**config.mk**
```make
export PLATFORM = asap7
export DESIGN_NAME = clk_div_prog_flat
export DESIGN_NICKNAME = d
export VERILOG_FILES = /design/src/rtl/clk_div_pkg.sv /design/src/rtl/clk_div_if.sv /design/src/rtl/clk_div_ratio_reg.sv /design/src/rtl/clk_div_prog.sv /design/src/flat_wrapper.sv
export SDC_FILE = /design/constraint.sdc
export NUM_CORES = 1
export LEC_CHECK = 0
export ABC_AREA = 1
export BUFFER_PORTS_ARGS = -buffer_cell BUFx2_ASAP7_75t_R
export CAP_MARGIN = 20
export CORE_MARGIN = 1.2
export CORE_UTILIZATION = 55
export CORNER = BC
export CTS_CLUSTER_DIAMETER = 20
export DETAILED_ROUTE_END_ITERATION = 12
export GPL_ROUTABILITY_DRIVEN = 0
export PLACE_DENSITY = 0.79
export SLEW_MARGIN = 25
export SYNTH_ARGS = -nofsm -noshare
export SYNTH_HDL_FRONTEND = slang
export SYNTH_HIERARCHICAL = 1
export SYNTH_MINIMUM_KEEP_SIZE = 0
export SYNTH_SLANG_ARGS = --single-unit
```
**constraint.sdc**
```tcl
# times in ps, capacitances in fF
create_clock -name clk -period 351 [get_ports clk]
set_clock_uncertainty 20 [all_clocks]
set_input_delay 35.1 -clock clk [delete_from_list [all_inputs] [get_ports clk]]
set_output_delay 35.1 -clock clk [all_outputs]
set_load 5 [all_outputs]
```
**src/rtl/clk_div_pkg.sv**
```systemverilog
// Shared types and constants for the programmable clock divider.
package clk_div_pkg;

    typedef enum logic {
        IDLE = 1'b0,
        RUN  = 1'b1
    } state_e;

    localparam int DIV_MIN = 2;
    localparam int DEF_W   = 8;
    localparam int DEF_DIV = 10;

endpackage

```
**src/rtl/clk_div_if.sv**
```systemverilog
// Control/status bundle of clk_div_prog; hi_in exists only with CLKDIV_DUTY_EN.
interface clk_div_if
    import clk_div_pkg::*;
#(
    parameter int W = DEF_W
) ();

    logic         en;
    logic         load;
    logic [W-1:0] div_in;
`ifdef CLKDIV_DUTY_EN
    logic [W-1:0] hi_in;
`endif
    logic         clk_out;
    logic         tick;
    logic [W-1:0] div_cur;
    logic         pending;
    logic         err;

`ifdef CLKDIV_DUTY_EN
    modport master (
        output en, load, div_in, hi_in,
        input  clk_out, tick, div_cur, pending, err
    );

    modport slave (
        input  en, load, div_in, hi_in,
        output clk_out, tick, div_cur, pending, err
    );
`else
    modport master (
        output en, load, div_in,
        input  clk_out, tick, div_cur, pending, err
    );

    modport slave (
        input  en, load, div_in,
        output clk_out, tick, div_cur, pending, err
    );
`endif

endinterface

```
**src/rtl/clk_div_ratio_reg.sv**
```systemverilog
// Ratio register: load validation, pending ratio and boundary commit.
// CLKDIV_DUTY_EN adds a programmable high time alongside the ratio.
module clk_div_ratio_reg
    import clk_div_pkg::*;
#(
    parameter int W           = DEF_W,
    parameter int DEFAULT_DIV = DEF_DIV
) (
    input  logic         clk,
    input  logic         rst_n,
    input  logic         run_i,
    input  logic         stop_i,
    input  logic         wrap_i,
    input  logic         load_i,
    input  logic [W-1:0] div_in_i,
`ifdef CLKDIV_DUTY_EN
    input  logic [W-1:0] hi_in_i,
`endif
    output logic [W-1:0] div_cur_o,
    output logic [W-1:0] div_nxt_o,
    output logic [W-1:0] hi_nxt_o,
    output logic         pending_o,
    output logic         err_o
);

    logic [W-1:0] div_cur_q, div_cur_d;
    logic [W-1:0] pend_div_q, pend_div_d;
    logic         pending_q, pending_d;
    logic         err_q, err_d;
    logic         legal;
    logic         commit;
`ifdef CLKDIV_DUTY_EN
    logic [W-1:0] hi_q, hi_d;
    logic [W-1:0] pend_hi_q, pend_hi_d;
`endif

    always_comb begin
        legal = div_in_i >= W'(DIV_MIN);
`ifdef CLKDIV_DUTY_EN
        legal = legal && (hi_in_i != '0) && (hi_in_i < div_in_i);
`endif
        // A waiting ratio lands on a wrap, on the drop to IDLE, or in IDLE.
        commit = pending_q && (!run_i || stop_i || wrap_i);
    end

    always_comb begin
        div_cur_d  = div_cur_q;
        pend_div_d = pend_div_q;
        pending_d  = pending_q;
        err_d      = load_i && !legal;
`ifdef CLKDIV_DUTY_EN
        hi_d       = hi_q;
        pend_hi_d  = pend_hi_q;
`endif
        if (commit) begin
            div_cur_d = pend_div_q;
            pending_d = 1'b0;
`ifdef CLKDIV_DUTY_EN
            hi_d      = pend_hi_q;
`endif
        end
        if (load_i && legal) begin
            if (run_i) begin
                pend_div_d = div_in_i;
                pending_d  = 1'b1;
`ifdef CLKDIV_DUTY_EN
                pend_hi_d  = hi_in_i;
`endif
            end else begin
                div_cur_d = div_in_i;
                pending_d = 1'b0;
`ifdef CLKDIV_DUTY_EN
                hi_d      = hi_in_i;
`endif
            end
        end
    end

    always_ff @(posedge clk or negedge rst_n) begin
        if (!rst_n) begin
            div_cur_q  <= W'(DEFAULT_DIV);
            pend_div_q <= '0;
            pending_q  <= 1'b0;
            err_q      <= 1'b0;
`ifdef CLKDIV_DUTY_EN
            hi_q       <= W'(DEFAULT_DIV / 2);
            pend_hi_q  <= '0;
`endif
        end else begin
            div_cur_q  <= div_cur_d;
            pend_div_q <= pend_div_d;
            pending_q  <= pending_d;
            err_q      <= err_d;
`ifdef CLKDIV_DUTY_EN
            hi_q       <= hi_d;
            pend_hi_q  <= pend_hi_d;
`endif
        end
    end

    assign div_cur_o = div_cur_q;
    assign div_nxt_o = div_cur_d;
    assign pending_o = pending_q;
    assign err_o     = err_q;
`ifdef CLKDIV_DUTY_EN
    assign hi_nxt_o  = hi_d;
`else
    assign hi_nxt_o  = div_cur_d >> 1;
`endif

endmodule

```
**src/rtl/clk_div_prog.sv**
```systemverilog
// Run-time programmable clock divider with clock-enable tick.
// Define CLKDIV_DUTY_EN for a programmable high time (hi_in).
module clk_div_prog
    import clk_div_pkg::*;
#(
    parameter int W           = DEF_W,
    parameter int DEFAULT_DIV = DEF_DIV
) (
    input  logic      clk,
    input  logic      rst_n,
    clk_div_if.slave  bus
);

    state_e       state_q, state_d;
    logic [W-1:0] cnt_q, cnt_d;
    logic         clk_out_q, clk_out_d;
    logic         tick_q, tick_d;
    logic [W-1:0] div_cur;
    logic [W-1:0] div_nxt;
    logic [W-1:0] hi_nxt;
    logic         run;
    logic         stop;
    logic         wrap;

    assign run  = (state_q == RUN);
    assign stop = run && !bus.en;
    assign wrap = run && bus.en && (cnt_q == div_cur - W'(1));

    clk_div_ratio_reg #(
        .W           (W),
        .DEFAULT_DIV (DEFAULT_DIV)
    ) u_ratio (
        .clk       (clk),
        .rst_n     (rst_n),
        .run_i     (run),
        .stop_i    (stop),
        .wrap_i    (wrap),
        .load_i    (bus.load),
        .div_in_i  (bus.div_in),
`ifdef CLKDIV_DUTY_EN
        .hi_in_i   (bus.hi_in),
`endif
        .div_cur_o (div_cur),
        .div_nxt_o (div_nxt),
        .hi_nxt_o  (hi_nxt),
        .pending_o (bus.pending),
        .err_o     (bus.err)
    );

    always_comb begin
        state_d   = state_q;
        cnt_d     = '0;
        clk_out_d = 1'b0;
        tick_d    = 1'b0;
        unique case (state_q)
            IDLE: begin
                if (bus.en) begin
                    state_d   = RUN;
                    clk_out_d = 1'b1;
                    tick_d    = 1'b1;
                end
            end
            RUN: begin
                if (!bus.en) begin
                    state_d = IDLE;
                end else begin
                    cnt_d     = wrap ? '0 : cnt_q + W'(1);
                    clk_out_d = cnt_d < hi_nxt;
                    tick_d    = (cnt_d == '0);
                end
            end
            default: state_d = IDLE;
        endcase
    end

    always_ff @(posedge clk or negedge rst_n) begin
        if (!rst_n) begin
            state_q   <= IDLE;
            cnt_q     <= '0;
            clk_out_q <= 1'b0;
            tick_q    <= 1'b0;
        end else begin
            state_q   <= state_d;
            cnt_q     <= cnt_d;
            clk_out_q <= clk_out_d;
            tick_q    <= tick_d;
        end
    end

    assign bus.clk_out = clk_out_q;
    assign bus.tick    = tick_q;
    assign bus.div_cur = div_cur;

    logic unused_ok;
    assign unused_ok = ^div_nxt;

endmodule
```
**src/flat_wrapper.sv**
```systemverilog
// flat-port wrapper written by rule: the top's interface ports become plain ports
module clk_div_prog_flat import clk_div_pkg::*;
#(
    parameter int W           = DEF_W,
    parameter int DEFAULT_DIV = DEF_DIV
)
  (clk, rst_n, bus_en, bus_load, bus_div_in, bus_clk_out, bus_tick, bus_div_cur, bus_pending, bus_err);
  clk_div_if #(.W(W)) bus_i ();
  input  logic clk;
  input  logic rst_n;
  input wire logic [$bits(bus_i.en)-1:0] bus_en;
  input wire logic [$bits(bus_i.load)-1:0] bus_load;
  input wire logic [$bits(bus_i.div_in)-1:0] bus_div_in;
  output wire logic [$bits(bus_i.clk_out)-1:0] bus_clk_out;
  output wire logic [$bits(bus_i.tick)-1:0] bus_tick;
  output wire logic [$bits(bus_i.div_cur)-1:0] bus_div_cur;
  output wire logic [$bits(bus_i.pending)-1:0] bus_pending;
  output wire logic [$bits(bus_i.err)-1:0] bus_err;
  assign bus_i.en = bus_en;
  assign bus_i.load = bus_load;
  assign bus_i.div_in = bus_div_in;
  assign bus_clk_out = bus_i.clk_out;
  assign bus_tick = bus_i.tick;
  assign bus_div_cur = bus_i.div_cur;
  assign bus_pending = bus_i.pending;
  assign bus_err = bus_i.err;
  clk_div_prog #(.W(W), .DEFAULT_DIV(DEFAULT_DIV)) u_core (.clk(clk), .rst_n(rst_n), .bus(bus_i));
endmodule
```
==> run_results.csv, run 1 <==
group,metric,value,unit
status,status,"finished with violations",
status,violations,"negative setup slack",
hold_path,hp-class,"input port to flop",
global_route,grt-ovfl-total,0,
setup_path,arrival,356,ps
sta,worst_slew_pin_slew,103,ps
floorplan,die_area,112,um2
global_route,grt_util_all_layers,0.0733,
cells_and_area,mostFrequentLayoutCells,"BUFx2 (43), INVx1 (41), OAI21x1 (41)",
floorplan,num_io_pins,24,
logic_synthesis,ys_seq_area_frac,0.300,
setup_path,slowest_delay,44,ps
detailed_routing,wire_per_inst,1.39,um
clock_network,cts_sinks,29,
setup_path,crit_buf_inv,3,
setup_path,cpMostUsedCell,"NOR2x1",
logic_synthesis,syn_area_per_cell,0.128,um2
clock_network,cts_tree,"done",
run,maxCapViolations,0,
clock_network,htreeDepth,2,
logic_synthesis,yosysWarnings,34,
pwr,p_switching,181,uW
clock_network,cts_buffer_depth,2,
logic_synthesis,synth_cell_types,29,
sta,period_share,1.00,
sta,rsz0062_at_grt,"yes",
setup_path,cp_top_family,"simple AND/OR/NAND/NOR gates",
logic_synthesis,synth-seq-cells,29,
setup_path,critPathSlowestCell,"DFFASRHQNx1",
cells_and_area,layout.nets,387,
cells_and_area,antenna_cells,0,
clock_network,clk_pin_slew,23,ps
setup_path,end_kind,"flop",
setup_path,critPathKind,"flop to flop",
sta,fin_crit,352,ps
logic_synthesis,syn_inst,287,
setup_path,rrSetupSlack,-1,ps
pwr,p_leak,23.8,nW
global_route,grt_max_degree,30,
cells_and_area,final_common_cell,"BUFx2",
pwr,clkPwrFrac,0.248,
floorplan,die_h,10.6,um
setup_path,critPathLaunchType,"flop",
detailed_routing,first_pass_iters,2,
clock_network,clk_latency,38,ps
place,dp_slack,-4.98,ps
pwr,ir_drop,3.44,mV
logic_synthesis,netlist_area,36.6,um2
sta,setup_tns,-1.35,ps
place,dp_hpwl,501,um
sta,drv_slew,0,
detailed_routing,drc_errors,0,
setup_path,critical_path.cell_chain,"INVx2 > NOR2x2 > NAND3x1 > NOR2x1 > OAI21x1 > NAND2x2 > NAND2x2 > NOR2x2 > NAND2x2 > INVx3 > BUFx4f > NOR3x2 > OAI21x1 > NAND2x1 > NOR2x1 > NOR2x1 > XOR2x1 > NOR2x1 > NAND2x1 > NOR2x1 > OAI21x1",
clock_network,clock-root-buffer,"BUFx2",
detailed_routing,ant_nets,0,
cells_and_area,drive_gt1_frac,0.375,
detailed_routing,via_per_inst,5.58,
sta,hold_viol,0,
global_route,first_global_vias,2375,
pwr,cellPowerDensity,9590,nW/um2
global_route,grt_pass1_wl,1060,um
sta,setup_slack,-1.35,ps
place,port_buffers,23,
setup_path,critPathRequiredTime,355,ps
cells_and_area,syn_to_final_growth,22.3,%
detailed_routing,m2_length,222,um
pwr,power,430,uW
clock_network,numCtsBuffers,5,
detailed_routing,drt_wl_total,602,um
floorplan,die_x,10.6,um
floorplan,start_util,0.578,
sta,clock.fmax,2840,MHz
pwr,seq_power_share,0.261,
pwr,p_sw_frac,0.422,
detailed_routing,vias,2422,
pwr,combPwrFrac,0.491,
sta,hold_ws,2.07,ps
sta,slew_headroom,0.680,
pwr,p_int,248,uW
detailed_routing,wl_m3,336,um
floorplan,rows,29,
sta,finalSetupViolCount,1,
floorplan,coreArea,63.4,um2
setup_path,crit_fanout,6,
detailed_routing,wl_m4,30,um
detailed_routing,drt_iter0_drc,13,
==> cells by family after synthesis <==
family	after synthesis	synth area share
and+or+nand+nor	107	0.322
buffers and inverters	74	0.115
AOI/OAI and AO/OA	56	0.179
DFF	29	0.300
xor gates and xnor gates	18	0.0808
other	3	0.00358
==> what timing repair did <==
action | CTS | global route
endpoints found under the hold margin | 39 | 1
resized for setup | 0 | 2
pin swaps | 7 | 17
setup buffers | 2 | 1
endpoints found under the setup margin | 1 | 1
hold buffers | 14 | 1
==> cell type report <==
class | instances | area (um2)
inverters | 58 | 2.80
clock buffers | 7 | 0.831
clock inverters | 1 | 0.0875
fillers | 342 | 18.6
well taps | 58 | 1.69
multi-input cells | 181 | 21.4
tie cells | 30 | 1.31
flip-flops and latches | 29 | 11.0
repair buffers | 70 | 5.66
==> per-stage QoR <==
step / utilization / area, um2 / cells
after global routing: 0.707 / 44.8 / 434
after floorplan: - / 38.3 / 314
after CTS: 0.703 / 44.6 / 432
after global placement: 0.669 / 42.4 / 408
final: 0.707 / 44.8 / 434
after detailed placement: 0.669 / 42.4 / 408
==> metal layers <==
metal	global-route usage	share of wire
M6	0	0
M2	0.148	0.37
M5	0.0169	0.022
M3	0.168	0.56
M4	0.0189	0.050
M7	0	0
==> power by group through the flow <==
| stage | registers [mW] | clock network [mW] | logic [mW] |
|---|---|---|---|
| final | 0.112 | 0.107 | 0.211 |
| after global routing | 0.113 | 0.111 | 0.221 |
| after CTS | 0.112 | 0.107 | 0.211 |
| after detailed placement | 0.115 | 0 | 0.206 |
| after global placement | 0.115 | 0 | 0.204 |
| after floorplan | 0.116 | 0 | 0.170 |
==> synthesized netlist by cell type <==
master       number  share of area
AND4x2            1         0.0032
BUFx4f            1         0.0032
OR3x1             2         0.0048
NOR3x1            7          0.031
XOR2x2           12          0.053
BUFx3             1         0.0024
NAND3x1           6          0.026
OR4x1             2         0.0056
AND2x4            1         0.0040
NOR3x2            3          0.024
AND2x2           10          0.024
INVx1            53          0.063
NAND2x1          25          0.060
TIELOx1           1         0.0012
OR2x2             2         0.0048
OAI21x1          41           0.13
XNOR2x2           1         0.0044
DFFASRHQNx1      29           0.30
AOI21x1          14          0.045
TIEHIx1           2         0.0024
BUFx6f            5          0.020
INVx2             5         0.0080
XOR2x1            5          0.024
AND3x1            3         0.0072
NOR2x2            7          0.028
BUFx2             9          0.018
OAI22x1           1         0.0040
NOR2x1           32          0.076
NAND2x2           6          0.024
==> worst min-delay path: stages <==
cell and delay (ps):
BUFx2 10, BUFx2 13, BUFx3 14
==> state kept, by name, summed over array words and instances (netlist names) <==
| signal | cells |
|---|---|
| u_core/u_ratio/err_o | 1 |
| u_core/u_ratio/div_cur_o | 8 |
| u_core/run | 1 |
| u_core/bus.tick | 1 |
| u_core/bus.clk_out | 1 |
| u_core/u_ratio/pend_div_q | 8 |
| u_core/cnt_q | 8 |
| u_core/u_ratio/pending_o | 1 |
==> final timing paths <==
check                                                    startpoint                                        to  cells past startpoint
max reg2reg                   u_core/u_ratio/div_cur_o[1]$_DFF_PN1_              u_core/bus.clk_out$_DFF_PN0_                     21
max                           u_core/u_ratio/div_cur_o[1]$_DFF_PN1_              u_core/bus.clk_out$_DFF_PN0_                     21
min                                                          bus_en                      u_core/run$_DFF_PN0_                      3
max in group asynchronous                                     rst_n     u_core/u_ratio/div_cur_o[1]$_DFF_PN1_                      3
min in group asynchronous                                     rst_n            u_core/u_ratio/err_o$_DFF_PN0_                      3
min reg2reg                u_core/u_ratio/pend_div_q[6]$_DFFE_PN0P_  u_core/u_ratio/pend_div_q[6]$_DFFE_PN0P_                      3
Power figures use the tool's default switching activity.
==> run 2, diff against run 1 <==
--- a/config.mk
+++ b/config.mk
@@ -15,6 +15,8 @@
 export DETAILED_ROUTE_END_ITERATION = 12
 export GPL_ROUTABILITY_DRIVEN = 0
 export PLACE_DENSITY = 0.79
+export REMOVE_ABC_BUFFERS = 1
+export SETUP_SLACK_MARGIN = 20.0
 export SLEW_MARGIN = 25
 export SYNTH_ARGS = -nofsm -noshare
 export SYNTH_HDL_FRONTEND = slang
==> run 2 against run 1 <==
The flow now finishes without violations; final cell count down 0.23%; register-to-register slack better by 2 ps; power is 0.27% lower; sequential cell count is the same; sequential power about the same; core utilization shrank 0.39 points; highest routed layer unchanged.
==> run_results.csv, run 2 (synthesis gave the netlist of run 1 again) <==
group,metric,value,unit
pwr,combPwrFrac,0.484,
global_route,grt_max_degree,30,
cells_and_area,antenna_cells,0,
clock_network,htreeDepth,2,
detailed_routing,wl_m4,31,um
place,dp_hpwl,497,um
pwr,clkPwrFrac,0.252,
pwr,p_int,252,uW
setup_path,crit_fanout,7,
global_route,grt-ovfl-total,0,
cells_and_area,mostFrequentLayoutCells,"INVx1 (44), BUFx2 (43), OAI21x1 (41)",
sta,slew_headroom,0.684,
sta,hold_viol,0,
pwr,p_leak,23.5,nW
pwr,cellPowerDensity,9620,nW/um2
sta,clock.fmax,2860,MHz
clock_network,clk_pin_slew,22,ps
setup_path,critical_path.cell_chain,"INVx2 > NOR2x2 > NAND2x2 > OAI21x1 > NAND3x1 > NAND2x1 > NAND2x2 > NOR2x2 > NAND2x2 > INVx2 > BUFx6f > NOR3x2 > OAI21x1 > NAND2x1 > NOR2x1 > NOR2x1 > INVx2 > NAND2x1 > AOI21x1 > AOI21x1 > NOR2x1 > OAI21x1",
cells_and_area,fillers,345,
cells_and_area,syn_to_final_growth,21.6,%
clock_network,clk_latency,37,ps
floorplan,rows,29,
place,port_buffers,23,
sta,period_share,0.997,
clock_network,clock-root-buffer,"BUFx2",
sta,hold_ws,1.82,ps
detailed_routing,wl_m3,323,um
cells_and_area,final_common_cell,"INVx1",
detailed_routing,wire_per_inst,1.38,um
setup_path,critPathRequiredTime,355,ps
sta,worst_slew_pin_slew,101,ps
detailed_routing,drc_errors,0,
global_route,grt_pass1_wl,1030,um
clock_network,cts_sinks,29,
detailed_routing,drt_iter0_drc,26,
status,status,"finished clean",
floorplan,start_util,0.578,
clock_network,numCtsBuffers,5,
floorplan,die_x,10.6,um
setup_path,arrival,354,ps
floorplan,coreArea,63.4,um2
setup_path,slowest_delay,44,ps
hold_path,hp-class,"input port to async pin",
sta,rsz0062_at_grt,"yes",
clock_network,cts_buffer_depth,2,
floorplan,die_h,10.6,um
floorplan,die_area,112,um2
detailed_routing,drt_wl_total,597,um
pwr,p_sw_frac,0.412,
pwr,seq_power_share,0.263,
detailed_routing,via_per_inst,5.40,
cells_and_area,drive_gt1_frac,0.357,
global_route,grt_util_all_layers,0.0718,
floorplan,num_io_pins,24,
detailed_routing,vias,2338,
run,maxCapViolations,0,
cells_and_area,layout.nets,386,
clock_network,cts_tree,"done",
global_route,first_global_vias,2328,
sta,finalSetupViolCount,0,
sta,setup_tns,0,ps
pwr,p_switching,176,uW
detailed_routing,m2_length,223,um
setup_path,end_kind,"flop",
detailed_routing,ant_nets,0,
sta,drv_slew,0,
setup_path,critPathKind,"flop to flop",
detailed_routing,first_pass_iters,4,
setup_path,critPathLaunchType,"flop",
sta,fin_crit,350,ps
pwr,ir_drop,2.21,mV
setup_path,critPathSlowestCell,"DFFASRHQNx1",
==> run 2: cell count changes in the layout (fill, tap and decap cells not counted) <==
| cell | before | now |
|---|---|---|
| BUFx3 | 30 | 29 |
| INVx4 | 1 | 0 |
| INVx2 | 16 | 14 |
| AND3x1 | 2 | 3 |
| INVx1 | 41 | 44 |
| AND3x2 | 1 | 0 |
| INVx3 | 1 | 0 |
| BUFx12 | 2 | 1 |
| BUFx8 | 0 | 2 |
| NAND2x1 | 23 | 25 |
| NAND2x2 | 8 | 6 |
==> run 2: repair_timing <==
item,in CTS,in global routing
endpoints found under the setup margin,1,1
gates resized for setup,10,0
endpoints found under the hold margin,40,2
pin swaps,7,1
hold buffers,13,2
setup buffers,3,1
==> run 2: area by class of cell <==
| class | instances | area [um2] | area share |
|---|---|---|---|
| Clock buffer | 8 | 0.948 | 0.0213 |
| Timing Repair Buffer | 69 | 5.57 | 0.125 |
| Tap cell | 58 | 1.69 | 0.0379 |
| Inverter | 58 | 2.74 | 0.0615 |
| Multi-Input combinational cell | 181 | 21.3 | 0.478 |
| Tie cell | 30 | 1.31 | 0.0294 |
| Sequential cell | 29 | 11.0 | 0.247 |
==> run 2: critical path, delay by kind of cell, from the launching register on <==
family                 cells  cell delay [ps]
buffers and inverters      4               50
AND/OR/NAND/NOR           13              166
AO/OA/AOI/OAI              5               51
flip-flops                 1               44
==> run 2: power groups by stage <==
stage / Combinational [mW] / Clock, mW / Sequential, mW
final: 0.208 / 0.108 / 0.113
after global routing: 0.217 / 0.113 / 0.113
after CTS: 0.208 / 0.108 / 0.113
after detailed placement: 0.201 / 0 / 0.114
after global placement: 0.199 / 0 / 0.114
after floorplan: 0.153 / 0 / 0.116
==> run 2: worst paths after layout <==
check / depth (start not counted) / to / slack [ps] / from
hold / removal: 2 / u_core/run$_DFF_PN0_ / 2 / rst_n
setup / recovery: 22 / u_core/bus.clk_out$_DFF_PN0_ / 1 / u_core/u_ratio/div_cur_o[1]$_DFF_PN1_
min in group clk: 4 / u_core/u_ratio/pend_div_q[7]$_DFFE_PN0P_ / 4 / bus_div_in[7]
setup reg to reg: 22 / u_core/bus.clk_out$_DFF_PN0_ / 1 / u_core/u_ratio/div_cur_o[1]$_DFF_PN1_
hold reg to reg: 3 / u_core/u_ratio/pend_div_q[6]$_DFFE_PN0P_ / 26 / u_core/u_ratio/pend_div_q[6]$_DFFE_PN0P_
max in group asynchronous: 2 / u_core/u_ratio/div_cur_o[1]$_DFF_PN1_ / 258 / rst_n
==> run 2: through the flow <==
stage / instance area [um2] / std cells / setup WS, ps / power [mW] / util
finish: 44.6 / 433 / 1.15 / 0.429 / 0.703
global placement: 42.0 / 406 / -9.61 / 0.314 / 0.663
global route: 44.6 / 433 / -15.6 / 0.444 / 0.703
detailed placement: 42.0 / 406 / -12.1 / 0.315 / 0.663
floorplan: 36.2 / 298 / -70.6 / 0.269 / -
CTS: 44.3 / 430 / -0.421 / 0.429 / 0.699
==> run 2: layer usage <==
metal | share of wire | vias up | GRT usage
M3 | 0.54 | 57 | 0.157
M6 | 0 | 0 | 0
M2 | 0.37 | 1265 | 0.145
M1 | - | 1000 | -
M7 | 0 | - | 0
M4 | 0.052 | 16 | 0.0225
M5 | 0.030 | 0 | 0.0222
==> run 3, diff against run 2 <==
--- a/config.mk
+++ b/config.mk
@@ -5,16 +5,15 @@
 export SDC_FILE = /design/constraint.sdc
 export NUM_CORES = 1
 export LEC_CHECK = 0
-export ABC_AREA = 1
 export BUFFER_PORTS_ARGS = -buffer_cell BUFx2_ASAP7_75t_R
 export CAP_MARGIN = 20
 export CORE_MARGIN = 1.2
-export CORE_UTILIZATION = 55
+export CORE_UTILIZATION = 53
 export CORNER = BC
 export CTS_CLUSTER_DIAMETER = 20
 export DETAILED_ROUTE_END_ITERATION = 12
 export GPL_ROUTABILITY_DRIVEN = 0
-export PLACE_DENSITY = 0.79
+export PLACE_DENSITY = 0.78
 export REMOVE_ABC_BUFFERS = 1
 export SETUP_SLACK_MARGIN = 20.0
 export SLEW_MARGIN = 25
==> run 3 against run 2 <==
The flow now finishes with violations (negative setup slack); power down 14%; sequential share of layout area up 5.2 points; global-route usage up 0.76 points; critical path type unchanged; critical endpoint unchanged; largest power group unchanged.
==> run_results.csv, run 3 <==
group,metric,value,unit
place,dp_slack,-39.3,ps
logic_synthesis,yosysWarnings,34,
global_route,grt_util_all_layers,0.0794,
global_route,grt-ovfl-total,0,
clock_network,cts_tree,"done",
floorplan,die_x,9.70,um
logic_synthesis,synth.most_common_cell,"INVx1",
place,dpl.cell_count,334,
sta,clock.fmax,2580,MHz
floorplan,die_area,94.0,um2
setup_path,critPathLaunchType,"flop",
sta,finalSetupViolCount,1,
hold_path,hp-class,"input port to async pin",
place,dp_hpwl,444,um
pwr,combPwrFrac,0.405,
setup_path,critical_path.cell_chain,"INVx2 > OR4x2 > OA21x2 > OR4x1 > OR4x1 > INVx1 > NOR2x1 > AO21x2 > BUFx6f > NAND2x1 > AO32x2 > INVx2 > AO32x1 > OA21x2 > AND2x2 > AO21x1 > OAI22x1",
logic_synthesis,synth_area_leaders,"DFFASRHQNx1 (39%), XNOR2x2 (6.3%), INVx1 (5.9%)",
setup_path,crit_buf_inv,4,
status,violations,"negative setup slack",
cells_and_area,drive_gt1_frac,0.472,
pwr,p_switching,125,uW
logic_synthesis,netlist_area,28.2,um2
floorplan,num_io_pins,24,
cells_and_area,fillers,272,
clock_network,cts_buffer_depth,2,
sta,hold_viol,0,
detailed_routing,wire_per_inst,1.64,um
floorplan,rows,26,
setup_path,critPathRequiredTime,354,ps
detailed_routing,drt_iter0_drc,63,
floorplan,die_h,9.70,um
status,status,"finished with violations",
pwr,cellPowerDensity,10100,nW/um2
setup_path,critPathSlowestCell,"DFFASRHQNx1",
detailed_routing,via_per_inst,6.16,
sta,setup_slack,-36.6,ps
clock_network,clk_latency,37,ps
logic_synthesis,synth_cell_types,36,
global_route,grt_pass1_wl,983,um
sta,hold_ws,1.81,ps
logic_synthesis,yosysTopAreaCell,"DFFASRHQNx1",
logic_synthesis,synthArstFlopShare,1.00,
pwr,p_int,245,uW
clock_network,htreeDepth,2,
setup_path,crit_fanout,5,
logic_synthesis,synth_commonest_cells,"INVx1 (38), DFFASRHQNx1 (29), NAND2x1 (12)",
cells_and_area,antenna_cells,0,
sta,period_share,1.10,
logic_synthesis,synth-seq-cells,29,
global_route,grt_max_degree,30,
pwr,ir_drop,2.61,mV
cells_and_area,layout.nets,320,
logic_synthesis,syn_inst,211,
place,port_buffers,23,
detailed_routing,ant_nets,0,
sta,drv_slew,0,
sta,worst_slew_pin_slew,99.3,ps
setup_path,end_kind,"flop",
logic_synthesis,syn_area_per_cell,0.134,um2
global_route,first_global_vias,2107,
floorplan,coreArea,50.8,um2
pwr,p_sw_frac,0.338,
setup_path,critPathKind,"flop to flop",
setup_path,slowest_delay,48,ps
detailed_routing,drt_wl_total,591,um
sta,setup_tns,-36.6,ps
setup_path,arrival,391,ps
logic_synthesis,synth_top_area_share,0.390,
pwr,seq_power_share,0.309,
sta,slew_headroom,0.690,
setup_path,cp_top_family,"compound AO/OA/AOI/OAI gates",
clock_network,clock-root-buffer,"BUFx2",
run,maxCapViolations,0,
clock_network,cts_sinks,29,
cells_and_area,final_common_cell,"BUFx2",
clock_network,numCtsBuffers,5,
cells_and_area,mostFrequentLayoutCells,"BUFx2 (43), BUFx3 (40), INVx1 (32)",
sta,fin_crit,388,ps
pwr,clkPwrFrac,0.286,
sta,rsz0062_at_grt,"yes",
pwr,p_leak,20.3,nW
clock_network,clk_pin_slew,22,ps
detailed_routing,drc_errors,0,
cells_and_area,syn_to_final_growth,30.5,%
detailed_routing,first_pass_iters,4,
cells_and_area,fin_cells,361,
floorplan,start_util,0.555,
logic_synthesis,ys_dominant_reg_cell,"DFFASRHQNx1",
detailed_routing,vias,2225,
cells_and_area,fin_util,0.725,
logic_synthesis,ys_seq_area_frac,0.390,
## run 3: changes by cell type in the layout (fill, tap and decap cells not counted), moves of 7 or more
cell | previous run | this run
BUFx3 | 29 | 40
XNOR2x2 | 1 | 11
AO21x1 | 0 | 10
XOR2x2 | 12 | 3
NOR2x1 | 32 | 6
NAND2x1 | 25 | 12
OAI21x1 | 41 | 5
NOR2x2 | 7 | 0
INVx1 | 44 | 32
INVx2 | 14 | 6
OA21x2 | 0 | 9
AOI21x1 | 14 | 1
## run 3: cell families (layout without fill, tap and decap cells)
logic type                count (synthesis)  count (layout)  synth area share
and+or+nand+nor                          64              64             0.216
DFF                                      29              29             0.390
other                                     3              30           0.00465
AOI/OAI and AO/OA                        47              47             0.195
buffers and inverters                    53             124             0.109
xor gates and xnor gates                 15              15            0.0858
## run 3: stage by stage
step / area, um2 / power [mW]
6_report: 36.8 / 0.371
5_1_grt: 36.8 / 0.382
4_1_cts: 36.8 / 0.370
3_5_place_dp: 34.4 / 0.257
3_3_place_gp: 34.4 / 0.256
2_1_floorplan: 28.0 / 0.210
## run 3: cell type report
| class | instances | area, um2 | share of cell area |
|---|---|---|---|
| Clock buffer | 8 | 0.904 | 0.0245 |
| Inverter | 38 | 1.75 | 0.0475 |
| Multi-Input combinational cell | 126 | 14.0 | 0.380 |
| Sequential cell | 29 | 11.0 | 0.298 |
| Tap cell | 52 | 1.52 | 0.0412 |
| Tie cell | 30 | 1.31 | 0.0356 |
| Timing Repair Buffer | 78 | 6.34 | 0.172 |
## run 3: final timing paths
check / start / end / slack (ps) / cells past startpoint
max in group asynchronous: rst_n / u_core/u_ratio/div_cur_o[3]$_DFF_PN1_ / 262 / 2
worst min register to register: u_core/u_ratio/pend_div_q[1]$_DFFE_PN0P_ / u_core/u_ratio/pend_div_q[1]$_DFFE_PN0P_ / 27 / 2
min in group clk: bus_div_in[0] / u_core/u_ratio/div_cur_o[0]$_DFF_PN0_ / 2 / 3
worst max register to register: u_core/u_ratio/div_cur_o[3]$_DFF_PN1_ / u_core/bus.clk_out$_DFF_PN0_ / -37 / 17
worst max-delay path: u_core/u_ratio/div_cur_o[3]$_DFF_PN1_ / u_core/bus.clk_out$_DFF_PN0_ / -37 / 17
worst min-delay path: rst_n / u_core/cnt_q[1]$_DFF_PN0_ / 2 / 2
## run 3: timing repair
item | CTS | global route
hold buffers | 14 | 0
endpoints found under the hold margin | 43 | 0
resized for setup | 6 | 0
setup buffers | 5 | 0
gates cloned | 0 | 0
pin swaps | 3 | 0
setup endpoints to repair | 1 | 1
## run 3: metal layers
metal  global-route usage  routed length [um]  vias up
M2                  0.173                 225     1208
M6                      0                   0        0
M7                      0                   0        -
M1                      -                   -      862
M5                 0.0304                  22        0
M4                 0.0142                  45       22
M3                  0.166                 298      133
## run 3: power groups by stage
stage               registers (mW)  logic (mW)  clock network, mW
floorplan                    0.117      0.0936                  0
global placement             0.116       0.140                  0
detailed placement           0.116       0.141                  0
CTS                          0.114       0.149              0.107
global route                 0.115       0.156              0.111
finish                       0.114       0.150              0.106
